File: src/rtl/snn_pkg.sv
// Shared constants and helpers for the spiking delay core.
//   N_IN/N_NEU  : input channels / neurons (fixed at 4)
//   W_BITS      : signed synapse weight width (-4..3)
//   D_BITS      : synapse delay width (0..3 cycles)
//   V_BITS      : unsigned saturating membrane width
//   CFG_LEN     : config shift register length (16 synapses x 5 bits)
//   cfg_w/cfg_d : low bit index of a synapse's weight / delay field
//   clamp_u     : saturate a signed intermediate membrane value to 0..255
package snn_pkg;
    localparam int N_IN     = 4;
    localparam int N_NEU    = 4;
    localparam int W_BITS   = 3;
    localparam int D_BITS   = 2;
    localparam int V_BITS   = 8;
    localparam int CFG_LEN  = 80;
    localparam int SYN_BITS = W_BITS + D_BITS;
    localparam int N_SYN    = N_IN * N_NEU;
    localparam int DEPTH    = 4;    // delay taps per input (0..3)
    localparam int S_BITS   = 6;    // weighted sum range -16..12
    localparam int U_BITS   = 11;   // headroom for v - L + S

    // Synapse s = 4*i + j; its field is [5s+4:5s] = {weight, delay}.
    function automatic int cfg_w(input int s);
        return SYN_BITS * s + D_BITS;
    endfunction

    function automatic int cfg_d(input int s);
        return SYN_BITS * s;
    endfunction

    function automatic logic [V_BITS-1:0] clamp_u(input logic signed [U_BITS-1:0] u);
        if (u < 0)
            return '0;
        else if (u > 11'sd255)
            return '1;
        else
            return u[V_BITS-1:0];
    endfunction
endpackage

File: src/rtl/snn_lif_neuron.sv
// Integrate-and-fire neuron with constant leak, threshold and reset-to-zero.
//   clk, srst : clock and synchronous active-high reset
//   advance   : perform one integrate/fire step this edge
//   clear     : zero membrane and spike (config load in progress)
//   s_sum     : signed weighted input sum for this step
//   thr, leak : threshold (0 disables firing) and per-step leak
//   v, spike  : registered membrane and single-cycle spike pulse
module snn_lif_neuron
    import snn_pkg::*;
(
    input  logic                     clk,
    input  logic                     srst,
    input  logic                     advance,
    input  logic                     clear,
    input  logic signed [S_BITS-1:0] s_sum,
    input  logic [3:0]               thr,
    input  logic [3:0]               leak,
    output logic [V_BITS-1:0]        v,
    output logic                     spike
);
    logic [V_BITS-1:0]        v_reg;
    logic                     spike_reg;
    logic signed [U_BITS-1:0] u_raw;
    logic [V_BITS-1:0]        u_clamped;
    logic                     fire;

    always_comb begin
        u_raw     = $signed({3'b000, v_reg}) - $signed({7'b0000000, leak})
                    + $signed({{(U_BITS-S_BITS){s_sum[S_BITS-1]}}, s_sum});
        u_clamped = clamp_u(u_raw);
        fire      = (thr != 4'd0) && (u_clamped >= {4'b0000, thr});
    end

    always_ff @(posedge clk) begin
        if (srst || clear) begin
            v_reg     <= '0;
            spike_reg <= 1'b0;
        end else if (advance) begin
            spike_reg <= fire;
            v_reg     <= fire ? '0 : u_clamped;
        end
    end

    assign v     = v_reg;
    assign spike = spike_reg;
endmodule

File: src/rtl/snn_delay_core.sv
// 4-input, 4-neuron spiking layer with per-synapse weight and axonal delay.
//   clk     : clock
//   rst_n   : synchronous reset, active HIGH despite the wrapper pin name
//   ena     : 1 = advance state, 0 = hold everything (reset still applies)
//   ui_in   : [3:0] spikes, [4] cfg_en, [5] cfg_bit, [7:6] unused
//   uio_in  : [3:0] threshold, [7:4] leak
//   uo_out  : [3:0] neuron spikes, [7:4] min(v0,15)
//   uio_out : tied 0;  uio_oe : tied 0 (all bidir pins are inputs)
module snn_delay_core
    import snn_pkg::*;
(
    input  logic       clk,
    input  logic       rst_n,
    input  logic       ena,
    input  logic [7:0] ui_in,
    input  logic [7:0] uio_in,
    output logic [7:0] uo_out,
    output logic [7:0] uio_out,
    output logic [7:0] uio_oe
);
    logic srst;
    logic cfg_en;
    logic cfg_bit;
    logic advance;
    logic clear;
    logic [3:0] thr;
    logic [3:0] leak;

    assign srst    = rst_n;
    assign cfg_en  = ui_in[4];
    assign cfg_bit = ui_in[5];
    assign advance = ena & ~cfg_en;
    assign clear   = ena & cfg_en;
    assign thr     = uio_in[3:0];
    assign leak    = uio_in[7:4];

    logic [CFG_LEN-1:0]      cfg_reg;
    logic [DEPTH-1:0]        h_reg [N_IN];   // bit k = input seen k+1 edges ago
    logic signed [W_BITS-1:0] syn_w [N_SYN];
    logic [D_BITS-1:0]       syn_d [N_SYN];
    logic [N_SYN-1:0]        syn_hit;
    logic [V_BITS-1:0]       v_all [N_NEU];
    logic [N_NEU-1:0]        spike_vec;

    // First bit shifted in lands at bit 79 after a full load.
    always_ff @(posedge clk) begin
        if (srst)
            cfg_reg <= '0;
        else if (clear)
            cfg_reg <= {cfg_reg[CFG_LEN-2:0], cfg_bit};
    end

    genvar gi;
    generate
        for (gi = 0; gi < N_IN; gi++) begin : g_delay
            always_ff @(posedge clk) begin
                if (srst || clear)
                    h_reg[gi] <= '0;
                else if (advance)
                    h_reg[gi] <= {h_reg[gi][DEPTH-2:0], ui_in[gi]};
            end
        end

        for (gi = 0; gi < N_SYN; gi++) begin : g_syn
            assign syn_w[gi]   = cfg_reg[cfg_w(gi) +: W_BITS];
            assign syn_d[gi]   = cfg_reg[cfg_d(gi) +: D_BITS];
            assign syn_hit[gi] = h_reg[gi / N_NEU][syn_d[gi]];
        end

        for (gi = 0; gi < N_NEU; gi++) begin : g_neu
            logic signed [S_BITS-1:0] s_sum;

            always_comb begin
                s_sum = '0;
                for (int i = 0; i < N_IN; i++) begin
                    if (syn_hit[N_NEU*i + gi])
                        s_sum = s_sum + {{(S_BITS-W_BITS){syn_w[N_NEU*i + gi][W_BITS-1]}},
                                         syn_w[N_NEU*i + gi]};
                end
            end

            snn_lif_neuron u_neuron (
                .clk     (clk),
                .srst    (srst),
                .advance (advance),
                .clear   (clear),
                .s_sum   (s_sum),
                .thr     (thr),
                .leak    (leak),
                .v       (v_all[gi]),
                .spike   (spike_vec[gi])
            );
        end
    endgenerate

    logic [3:0] v0_sat;
    assign v0_sat  = (v_all[0] > 8'd15) ? 4'hF : v_all[0][3:0];
    assign uo_out  = {v0_sat, spike_vec};
    assign uio_out = 8'h00;
    assign uio_oe  = 8'h00;

    logic unused_pins;
    assign unused_pins = &{1'b0, ui_in[7:6]};
endmodule

File: config.mk
export PLATFORM = ihp-sg13g2
export DESIGN_NAME = snn_delay_core
export DESIGN_NICKNAME = d
export VERILOG_FILES = /design/src/rtl/snn_pkg.sv /design/src/rtl/snn_lif_neuron.sv /design/src/rtl/snn_delay_core.sv
export SDC_FILE = /design/constraint.sdc
export NUM_CORES = 1
export LEC_CHECK = 0
export BUFFER_PORTS_ARGS = -buffer_cell sg13g2_buf_2
export CAP_MARGIN = 20
export CORE_UTILIZATION = 35
export CTS_CLUSTER_SIZE = 4
export DETAILED_ROUTE_END_ITERATION = 8
export HOLD_SLACK_MARGIN = 0.1
export PLACE_DENSITY = 0.48
export SLEW_MARGIN = 30
export SYNTH_ARGS = -nofsm -noshare
export SYNTH_HDL_FRONTEND = slang
export SYNTH_SLANG_ARGS = --single-unit
File: constraint.sdc
create_clock -name clk -period 6.1 [get_ports clk]
set_input_delay 0.305 -clock clk [delete_from_list [all_inputs] [get_ports clk]]
set_output_delay 0.305 -clock clk [all_outputs]
set_load 0.01 [all_outputs]
### Word-level counts from Yosys, hierarchy flattened

Memory sizes are Yosys's and may differ from the RTL's.
Index checks and enable logic that the tools add are counted.

| cells by class | value |
|---|---|
| add/subtract/negate cells | 20 |
| reductions and logical operators | 6 |
| muxes and demuxes | 70 |
| $lt $le $gt $ge | 29 |
| bitwise logic cells | 7 |

Operators by type and width:

| kind | count |
|---|---|
| $mux 6 | 16 |
| $mux 8 | 12 |
| $add 6x6->6 | 12 |
| $lt 2x3->1 const B | 16 |
| $gt 11x9->1 const B | 4 |
| $lt 11x1->1 const B | 4 |
| $add 9x6->10 | 4 |
| $sub 8x4->9 | 4 |
| $bmux 1 s2 | 16 |
| $ge 8x4->1 | 4 |
| $mux 1 | 21 |
| $mux 4 | 5 |
| $gt 8x4->1 const B | 1 |
| $logic_and 1x1->1 | 4 |
| $or 1x1->1 | 4 |
| $reduce_bool 4->1 | 1 |
| $and 1x1->1 | 2 |
| $logic_or 1x1->1 | 1 |
| $not 1->1 | 1 |

| word-level totals | value |
|---|---|
| output and inout port bits | 24 |
| memories kept | 1 |
| RAM bits | 16 |
| input port bits | 19 |
| word-level logic and storage cells | 142 |
| bits in registers | 116 |

Memories:

| memory | depth | bits a word | rd ports | clocked after Yosys merged registers in | wr ports | line | RTL |
|---|---|---|---|---|---|---|---|
| h_reg | 4 | 4 | 4 | 0 | 4 | snn_delay_core.sv:38 | `logic [DEPTH-1:0] h_reg [N_IN];` |

### Depth between registers and ports, before layout

Gate-level depths: netlist of run 1.
An unclocked memory read counts as a cell.

| logic depth | value |
|---|---|
| word-level depth | 17 |
| mapped depth | 26 |
| depth with buffers taken out | 17 |

### Cells and area by module

A second synthesis of run 1 with hierarchy kept.

| unflattened totals | value |
|---|---|
| cell total of the unflattened synthesis | 1791 |
| area, all modules | 23072.0 µm² |

Modules (own cells, without submodules):

| module | area an instance (µm²) | instances | seq. area each (µm²) | cells an instance |
|---|---|---|---|---|
| snn_delay_core | 12404.2 | 1 | 4702.9 | 867 |
| snn_lif_neuron | 2666.9 | 4 | 440.9 | 231 |

### Least setup slack after synthesis of run 1

OpenSTA, ideal clock, no wires.

| timing | value |
|---|---|
| path kind | register to register |
| from | mem h_reg[1][2] |
| to | reg g_neu[2].u_neuron.v_reg[4] |
| stages on the path, launching flop included | 25 |
| data required time | 5.972 ns |
| library setup time | 0.128 ns |
| arrival | 3.191 ns |
| period minus slack after synthesis | 3.318 ns |
| path buffers | 8 |
| setup slack | 2.782 ns |
| path through | dfrbpq_1 > buf_16 > mux4_1 > a21o_1 > a22oi_1 > buf_2 > nand2_1 > buf_4 > a221oi_1 > mux2_1 > buf_2 > a221oi_1 > o21ai_1 > buf_4 > a21o_2 > buf_8 > a221oi_1 > buf_4 > mux2_1 > a221oi_1 > a21oi_2 > a221oi_1 > nand3_1 > buf_4 > o21ai_1 |

RTL lines:

| what | line | RTL |
|---|---|---|
| start, declared | snn_delay_core.sv:38 |  |
| end signal, assigned | snn_lif_neuron.sv:40 | `v_reg <= fire ? '0 : u_clamped;` |
| end, declared | snn_lif_neuron.sv:21 | `logic [V_BITS-1:0] v_reg;` |

==> qor.yml, run 1 <==
period_share_pct: 71.1
htreeDepth: 5
area_delta_synth_final_pct: 4.67
violations: "max-fanout violations"
clock_latency_ps: 370
swShare_pct: 17.9
yosys_warnings: 1
leakage_nw: 2630
power_frac_seq_pct: 48.3
tightestPinTransition_ps: 555
numCtsBuffers: 49
pwr_density_cell_mw_per_mm2: 101
ctsResizeCount: 0
grt_first_pass_wirelength_mm: 72.8
dieWidth_um: 292
ir_worst_vdd_mv: 12.9
wl_metal3_mm: 20.3
synthDistinctLibCells: 41
numPortBuffers: 24
power_mw: 2.44
drt_iter0_markers: 558
skew_ps: 6.58
grt_usage_pct: 6.97
clkPwrFrac_pct: 46.0
cp.required_ps: 6330
cts.sinks: 132
dp.cells: 1806
ctsHoldBuffers: 5
wl_metal2_mm: 24.2
arrival_ps: 4570
dieHeight_um: 292
first_pass_iters: 4
taps: 0
postRouteAntennaNets: 0
start_util_pct: 35.7
vias_per_cell: 6.28
cts_setup_buffers: 0
synth_area_per_cell_um2: 12.7
max_freq_mhz: 230
post_drt_wl_per_cell_um: 24.3
cts.clk_slew.worst_paths_ps: 30
clock_path_buffers: 3
wl_mm: 45.3
grt_max_degree: 17
holdWs_ps: 275
root_buffer: "buf_8"
cp_max_fo: 8
final_layout_size_suffix_gt1_share_pct: 5.26
maxCapViolCount: 0
antennaDiodeCount: 0
final-hold-violation-count: 0
timing.final.ws_setup_ps: 1760
fin_crit_ps: 4340
place_congestion: 0.448
dieArea_mm2: 0.0855
internal_power_mw: 2.00
hp-class: "input pin to register"
pin_count: 43
row_count: 67
route.vias.total: 11700
syn-instance-count: 1822
drc_errors: 0
crit_type: "register to register"
rsz0062_at_grt: "no"
antenna_found_initial: 0
p_switching_mw: 0.438
largest_reg_flops: 80
layout_commonest_cell: "nand2_1"
synthFlopType: "dfrbpq_1"
worstSetupStartpointType: "register"
synthesis.area_mm2: 0.0232
core_mm2: 0.0650
wl_metal4_um: 770
grt_pass1_vias: 11800
final_cells: 1864
end_kind: "register"
status: "finished with violations"
fin_setup_tns_ps: 0
slew_violations: 0
final-setup-viol-count: 0
grt_overflow: 0
nets: 1881
ys_seq_elements: 132
dpl.hpwl_mm: 35.3
slew_headroom_pct: 77.9
final_cell_mix: "nand2_1 (292), a21oi_1 (165), dfrbpq_1 (132), tiehi (132), o21ai_1 (100)"
pre_cts_ws_ps: 1760
seq_area_frac_synth_pct: 27.9
drv_fanout: 1
cts_tree: "built"
power_frac_comb_pct: 5.7
## critical path: stages, from the launching register on
cell      delay, ps
dfrbpq_1        250
mux4_1          320
buf_1           170
nand2_1          70
a22oi_1         240
nand2_1         120
buf_1           180
a221oi_1        300
mux2_1          270
a221oi_1        220
o21ai_1         230
a21o_2          210
a221oi_1        320
mux2_1          240
a221oi_1        270
a21oi_2         110
a221oi_1        210
nand3_1         310
o21ai_1         150
## area by class of cell
type | count | area, um^2
clock buffer | 49 | 1500
tie | 148 | 1070
clock inverter | 4 | 21.8
inverter | 64 | 350
fill | 4287 | 40800
timing repair buffer | 126 | 1000
multi-input combinational | 1341 | 13900
sequential | 132 | 6470
## power by group through the flow
| stage | Combinational (mW) | Clock [mW] | Sequential (mW) |
|---|---|---|---|
| after floorplan | 0.108 | 0 | 1.19 |
| after global placement | 0.135 | 0 | 1.19 |
| after detailed placement | 0.135 | 0 | 1.19 |
| after CTS | 0.138 | 1.15 | 1.18 |
| after global routing | 0.156 | 1.19 | 1.18 |
| final | 0.138 | 1.12 | 1.18 |
## cell families (layout without fill, tap and decap cells)
family | after synthesis | in the layout | synth area share (%)
DFF | 132 | 132 | 27.9
and+or+nand+nor | 778 | 778 | 29.8
AOI/OAI and AO/OA | 423 | 423 | 19.0
other | 2 | 148 | 0.0626
muxes | 54 | 54 | 5.60
buffers and inverters | 347 | 243 | 12.3
xor gates and xnor gates | 86 | 86 | 5.38
## stage by stage
step | area [um^2] | util [%]
2_1_floorplan | 24300 | -
3_3_place_gp | 22700 | 34.9
3_5_place_dp | 22700 | 34.9
4_1_cts | 24300 | 37.3
5_1_grt | 24300 | 37.3
6_report | 24300 | 37.3
## Yosys cell counts (12+ instances only)
cell type  instances  area share (%)
inv_1             63             1.5
buf_1            191             6.0
nor2b_1           27             1.1
xor2_1            30             1.9
a22oi_1           51             2.4
and3_1            18            0.99
dfrbpq_1         132              28
a21oi_1          165             6.5
nor2_1            95             3.0
nand2_1          292             9.1
mux2_1            38             3.0
a21o_1            58             3.2
or3_1             12            0.66
mux4_1            16             2.6
nand3b_1          24             1.3
nand3_1           55             2.2
nand4_1           34             1.6
xnor2_1           56             3.5
a221oi_1          41             2.6
buf_2             57             2.2
o21ai_1          100             3.9
and2_1            58             2.3
or2_1             23            0.90
and4_1            24             1.5
nor3_1            35             1.4
nand2b_1          43             1.7
nor4_1            17            0.80
buf_4             27             1.7
## layer usage
| layer | part of all wire, % | global-route usage, % |
|---|---|---|
| Metal2 | 53 | 17.1 |
| Metal3 | 45 | 11.3 |
| Metal4 | 1.7 | 0.0250 |
| Metal5 | 0 | 0 |
## path summary, 6_finish.rpt
check	startpoint	end	slack, ps	cells past startpoint
setup / recovery	h_reg[1][0]	g_neu[2].u_neuron.v[2]	1760	18
setup reg to reg	h_reg[1][0]	g_neu[2].u_neuron.v[2]	1760	18
hold / removal	rst_n	g_neu[1].u_neuron.v[3]	270	4
hold reg to reg	g_neu[1].u_neuron.v[2]	g_neu[1].u_neuron.v[2]	300	2
Note: power is estimated with default switching activity, not from simulation.
==> run 2, diff against run 1 <==
--- a/config.mk
+++ b/config.mk
@@ -11,7 +11,7 @@
 export CTS_CLUSTER_SIZE = 4
 export DETAILED_ROUTE_END_ITERATION = 8
 export HOLD_SLACK_MARGIN = 0.1
-export PLACE_DENSITY = 0.48
+export PLACE_DENSITY = 0.5
 export SLEW_MARGIN = 30
 export SYNTH_ARGS = -nofsm -noshare
 export SYNTH_HDL_FRONTEND = slang
==> constraint.sdc (replaced) <==
create_clock -name clk -period 3.74 [get_ports clk]
set_input_delay 0.187 -clock clk [delete_from_list [all_inputs] [get_ports clk]]
set_output_delay 0.187 -clock clk [all_outputs]
set_load 0.01 [all_outputs]
==> qor.yml, run 2 (same netlist as run 1, synthesis figures left out) <==
dp.cells: 1838  # was 1806
cts_tree: "built"  # unchanged
route.vias.total: 12000  # was 11700
crit_type: "register to register"  # unchanged
antennaDiodeCount: 0  # unchanged
holdWs_ps: 165  # was 275 ps
cts.clk_slew.worst_paths_ps: 30  # about the same
skew_ps: 11.9  # was 6.58 ps
drv_fanout: 1  # unchanged
maxCapViolCount: 0  # unchanged
first_pass_iters: 4  # unchanged
dieArea_mm2: 0.0855  # unchanged
grt_overflow: 0  # unchanged
postRouteAntennaNets: 0  # unchanged
fin_crit_ps: 3540  # was 4340 ps
numCtsBuffers: 49  # unchanged
arrival_ps: 3780  # was 4570 ps
final_cell_mix: "nand2_1 (290), a21oi_1 (162), buf_1 (146)"  # was nand2_1 (292), a21oi_1 (165), dfrbpq_1 (132), tiehi (132), o21ai_1 (100)
numPortBuffers: 24  # unchanged
nets: 1950  # was 1881
clock_latency_ps: 370  # about the same
final_cells: 1933  # was 1864
end_kind: "register"  # unchanged
slew_violations: 0  # unchanged
largest_reg_flops: 80  # unchanged
max_freq_mhz: 282  # was 230 MHz
vias_per_cell: 6.19  # was 6.28
tightestPinTransition_ps: 464  # was 555 ps
place_congestion: 0.455  # was 0.448
cpLargestDelayFamily: "compound AO/OA/AOI/OAI gates"  # unchanged
status: "finished with violations"  # unchanged
leakage_nw: 2580  # was 2630 nW
dpl.hpwl_mm: 35.7  # was 35.3 mm
row_count: 67  # unchanged
grt_usage_pct: 7.00  # was 6.97%
cp_max_fo: 7  # was 8
worstSetupStartpointType: "register"  # unchanged
start_util_pct: 35.7  # unchanged
wl_mm: 45.5  # was 45.3 mm
slew_headroom_pct: 81.5  # was 77.9%
timing.final.ws_setup_ps: 197  # was 1760 ps
area_delta_synth_final_pct: 7.32  # was 4.67%
dieWidth_um: 292  # unchanged
final-setup-viol-count: 0  # unchanged
taps: 0  # unchanged
violations: "max-fanout violations"  # unchanged
rsz0062_at_grt: "yes"  # was no
slowest_delay_ps: 240  # was 320 ps
hp-class: "input pin to register"  # unchanged
drc_errors: 0  # unchanged
dieHeight_um: 292  # unchanged
root_buffer: "buf_8"  # unchanged
critical_path.cell_chain: "buf_1, mux4_1, buf_1, a21o_1, a21o_1, a221oi_1, nor3_1, or3_1, nand3_1, nor3_1, a22oi_1, o21ai_1, a21o_1, nand4_1, buf_2, a21oi_1, and4_1, nor4_2, o21ai_1, buf_4, buf_1, o21ai_1"  # was mux4_1, buf_1, nand2_1, a22oi_1, nand2_1, buf_1, a221oi_1, mux2_1, a221oi_1, o21ai_1, a21o_2, a221oi_1, mux2_1, a221oi_1, a21oi_2, a221oi_1, nand3_1, o21ai_1
cp.required_ps: 3980  # was 6330 ps
cts.sinks: 132  # unchanged
htreeDepth: 5  # unchanged
cp_slowest_cell: "nor3_1"  # was mux4_1
layout_commonest_cell: "nand2_1"  # unchanged
grt_pass1_vias: 12000  # was 11800
pre_cts_ws_ps: 82.2  # was 1760 ps
ir_worst_vdd_mv: 9.74  # was 12.9 mV
final_layout_size_suffix_gt1_share_pct: 6.67  # was 5.26%
grt_max_degree: 17  # unchanged
drt_iter0_markers: 631  # was 558
post_drt_wl_per_cell_um: 23.5  # was 24.3 um
pwr_density_cell_mw_per_mm2: 160  # was 101 mW/mm^2
core_mm2: 0.0650  # unchanged
clock_path_buffers: 3  # unchanged
period_share_pct: 94.7  # was 71.1%
path_buf_inv: 5  # was 2
antenna_found_initial: 0  # unchanged
final-hold-violation-count: 0  # unchanged
pin_count: 43  # unchanged
grt_first_pass_wirelength_mm: 73.5  # was 72.8 mm
run 2: cell types whose count changed in the layout (fill, tap and decap cells not counted), sizes merged:
cell	delta
buf	+68
dlygate4sd3	+1
run 2: routing by layer:
| metal | GRT usage, % | up-vias | wire length [um] |
|---|---|---|---|
| Metal1 | - | 6335 | - |
| Metal3 | 11.6 | 169 | 20600 |
| Metal2 | 16.9 | 5464 | 23900 |
| Metal5 | 0 | - | 0 |
| Metal4 | 0.0451 | 0 | 984 |
run 2: area by class of cell:
| type | instances | area (um^2) |
|---|---|---|
| Sequential cell | 132 | 6470 |
| Tie cell | 148 | 1070 |
| Clock inverter | 4 | 21.8 |
| Timing Repair Buffer | 195 | 1570 |
| Multi-Input combinational cell | 1341 | 13900 |
| Fill cell | 4330 | 40100 |
| Clock buffer | 49 | 1500 |
| Inverter | 64 | 350 |
run 2: tightest hold or removal path: stages:
cell and delay [ps]:
buf_2 80, and2_1 130, nand2_1 60, a21oi_1 50
run 2: worst paths after layout:
kind                    start  slack, ps                     end  depth (start not counted)
setup / recovery  h_reg[0][1]        200  g_neu[1].u_neuron.v[1]                         22
hold reg to reg   cfg_reg[73]        300             cfg_reg[74]                          2
setup reg to reg  h_reg[0][1]        200  g_neu[1].u_neuron.v[1]                         22
hold / removal       ui_in[4]        170             cfg_reg[77]                          4
run 2: what timing repair did:
action                                  4_1_cts  5_1_grt
hold buffers                                  6        0
setup buffers                                 0       36
hold endpoints to repair                      6        0
gates resized for setup                       0       14
endpoints found under the setup margin        0       22
run 2: power breakdown:
group / switching [mW] / internal (mW)
Clock: 0.545 / 1.27
Sequential: 0.00394 / 1.92
Combinational: 0.151 / 0.0773
run 2: per-stage QoR:
step           cell area [um^2]  power (mW)  util [%]  setup TNS [ps]
5_1_grt                   24900        4.11      38.3            -217
6_report                  24900        3.97      38.3               0
3_3_place_gp              22900        2.16      35.2               0
2_1_floorplan             24300        2.11         -               0
3_5_place_dp              22900        2.16      35.2               0
4_1_cts                   24500        4.00      37.7               0
==> run 3, diff against run 2 <==
==> constraint.sdc (replaced) <==
create_clock -name clk -period 2.96 [get_ports clk]
set_input_delay 0.148 -clock clk [delete_from_list [all_inputs] [get_ports clk]]
set_output_delay 0.148 -clock clk [all_outputs]
set_load 0.01 [all_outputs]
==> qor.yml, run 3 (same netlist as run 1, synthesis figures left out) <==
grt_usage_pct: 7.51  # was 7.00%
area_delta_synth_final_pct: 20.7  # was 7.32%
multi_input_area_mm2: 0.0141  # was 0.0139 mm^2
leakage_nw: 2410  # was 2580 nW
dieWidth_um: 292  # unchanged
final_area_mm2: 0.0280  # was 0.0249 mm^2
nFillCells: 4235  # was 4330
ir_worst_vdd_mv: 5.11  # was 9.74 mV
pre_cts_ws_ps: -411  # was 82.2 ps
holdWs_ps: 131  # was 165 ps
status: "finished with violations"  # unchanged
slew_violations: 0  # unchanged
root_buffer: "buf_8"  # unchanged
drv_fanout: 1  # unchanged
dp.cells: 2123  # was 1838
crit_type: "register to register"  # unchanged
pwr_density_cell_mw_per_mm2: 181  # was 160 mW/mm^2
row_count: 67  # unchanged
clock_latency_ps: 380  # was 370 ps
cp.required_ps: 3220  # was 3980 ps
antenna_found_initial: 0  # unchanged
vias_per_cell: 5.77  # was 6.19
tightestPinTransition_ps: 359  # was 464 ps
grt_first_pass_wirelength_mm: 79.2  # was 73.5 mm
wl_metal4_mm: 1.59  # was 984 um
final_layout_size_suffix_gt1_share_pct: 11.2  # was 6.67%
skew_ps: 7.39  # was 11.9 ps
maxCapViolCount: 0  # unchanged
rsz0062_at_grt: "yes"  # unchanged
worstSetupStartpointType: "register"  # unchanged
place_congestion: 0.450  # was 0.455
wl_metal3_mm: 21.7  # was 20.6 mm
antennaDiodeCount: 0  # unchanged
cts.clk_slew.worst_paths_ps: 30  # about the same
grt_pass1_vias: 13200  # was 12000
numCtsBuffers: 49  # unchanged
drt_iter0_markers: 624  # was 631
post_drt_wl_per_cell_um: 21.6  # was 23.5 um
hp-start: "ena"  # was ui_in[4]
nets: 2305  # was 1950
hp-class: "input pin to register"  # unchanged
whs_path_depth: 4  # unchanged
r2r_end: "g_neu[2].u_neuron.v[1]"  # was g_neu[1].u_neuron.v[1]
dpl.hpwl_mm: 38.4  # was 35.7 mm
postRouteAntennaNets: 0  # unchanged
r2r-start: "cfg_reg[30]"  # was h_reg[0][1]
violations: "max-fanout violations, negative setup slack"  # was max-fanout violations
slew_headroom_pct: 85.7  # was 81.5%
grt_overflow: 0  # unchanged
cp-startpoint: "cfg_reg[30]"  # was h_reg[0][1]
cp_max_fo: 5  # was 7
drc_errors: 0  # unchanged
clock_path_buffers: 3  # unchanged
timing.final.ws_setup_ps: -301  # was 197 ps
taps: 0  # unchanged
arrival_ps: 3520  # was 3780 ps
wl_metal2_mm: 26.1  # was 23.9 mm
reg2regPathDepth: 20  # was 22
pin_count: 43  # unchanged
fin_setup_tns_ps: -4530  # was 0 ps
core_mm2: 0.0650  # unchanged
cts.sinks: 132  # unchanged
dieHeight_um: 292  # unchanged
seq_area_mm2: 0.00649  # was 0.00647 mm^2
end_kind: "register"  # unchanged
placed_cell_area_mm2: 0.0251  # was 0.0229 mm^2
first_pass_iters: 6  # was 4
final_util_pct: 43.0  # was 38.3%
period_share_pct: 110  # was 94.7%
route.vias.total: 13200  # was 12000
fin_crit_ps: 3260  # was 3540 ps
rrSetupSlack_ps: -300  # was 200 ps
wl_mm: 49.4  # was 45.5 mm
start_util_pct: 35.7  # unchanged
layout_commonest_cell: "buf_1"  # was nand2_1
final_cell_mix: "buf_1 (435), nand2_1 (283), a21oi_1 (153)"  # was nand2_1 (290), a21oi_1 (162), buf_1 (146)
final-setup-viol-count: 25  # was 0
numPortBuffers: 24  # unchanged
cts_tree: "built"  # unchanged
grt_max_degree: 17  # unchanged
power_mw: 5.08  # was 3.97 mW
largest_reg_flops: 80  # unchanged
final_cells: 2288  # was 1933
htreeDepth: 5  # unchanged
dieArea_mm2: 0.0855  # unchanged
final-hold-violation-count: 0  # unchanged
setup.worst_path.end: "g_neu[2].u_neuron.v[1]"  # was g_neu[1].u_neuron.v[1]
max_freq_mhz: 307  # was 282 MHz
==> run 3: how the worst min path moves through the flow <==
stage                             end  slack, ps
6_report       g_neu[1].u_neuron.v[4]        130
5_1_grt        g_neu[1].u_neuron.v[4]        100
4_1_cts        g_neu[1].u_neuron.v[4]        110
3_5_place_dp   g_neu[1].u_neuron.v[2]        290
3_3_place_gp   g_neu[1].u_neuron.v[2]        290
2_1_floorplan              cfg_reg[0]        250
==> run 3: per-layer routing <==
| metal | track usage, % | vias to the layer above | share of wire [%] |
|---|---|---|---|
| Metal1 | - | 7057 | - |
| Metal2 | 18.4 | 5871 | 53 |
| Metal3 | 12.1 | 273 | 44 |
| Metal4 | 0.125 | 2 | 3.2 |
| Metal5 | 0 | - | 0.0061 |
==> run 3: cell type report <==
| type | instances | share of cell area, % |
|---|---|---|
| inverter | 64 | 1.26 |
| clock inverter | 4 | 0.0778 |
| timing repair buffer | 550 | 15.8 |
| clock buffer | 49 | 5.37 |
| multi-input combinational | 1341 | 50.4 |
| tie | 148 | 3.84 |
| sequential | 132 | 23.2 |
==> run 3: power by group <==
part           internal (mW)  switching [mW]
sequential              2.43         0.00374
combinational          0.121           0.206
clock                   1.61           0.709
==> run 3: worst max-delay path, stage by stage, from the launching register on <==
cell and delay, ps:
dfrbpq_2 200, mux4_1 310, a21o_1 160, a22oi_1 100, buf_2 110, nand2_2 70, a221oi_1 210, mux2_1 230
a221oi_1 200, o21ai_1 120, a21o_2 150, buf_2 90, a221oi_1 260, nand3_1 150, nand3_1 90, nand3_1 110
a221oi_1 190, buf_2 130, nand2_2 60, nor2_2 90, a21o_1 100
==> run 3: what timing repair did <==
item	CTS	global route
pin swaps	127	106
setup buffers	93	42
hold buffers	6	0
hold endpoints to repair	7	0
resized for setup	71	45
endpoints found under the setup margin	30	36
gates cloned	0	0
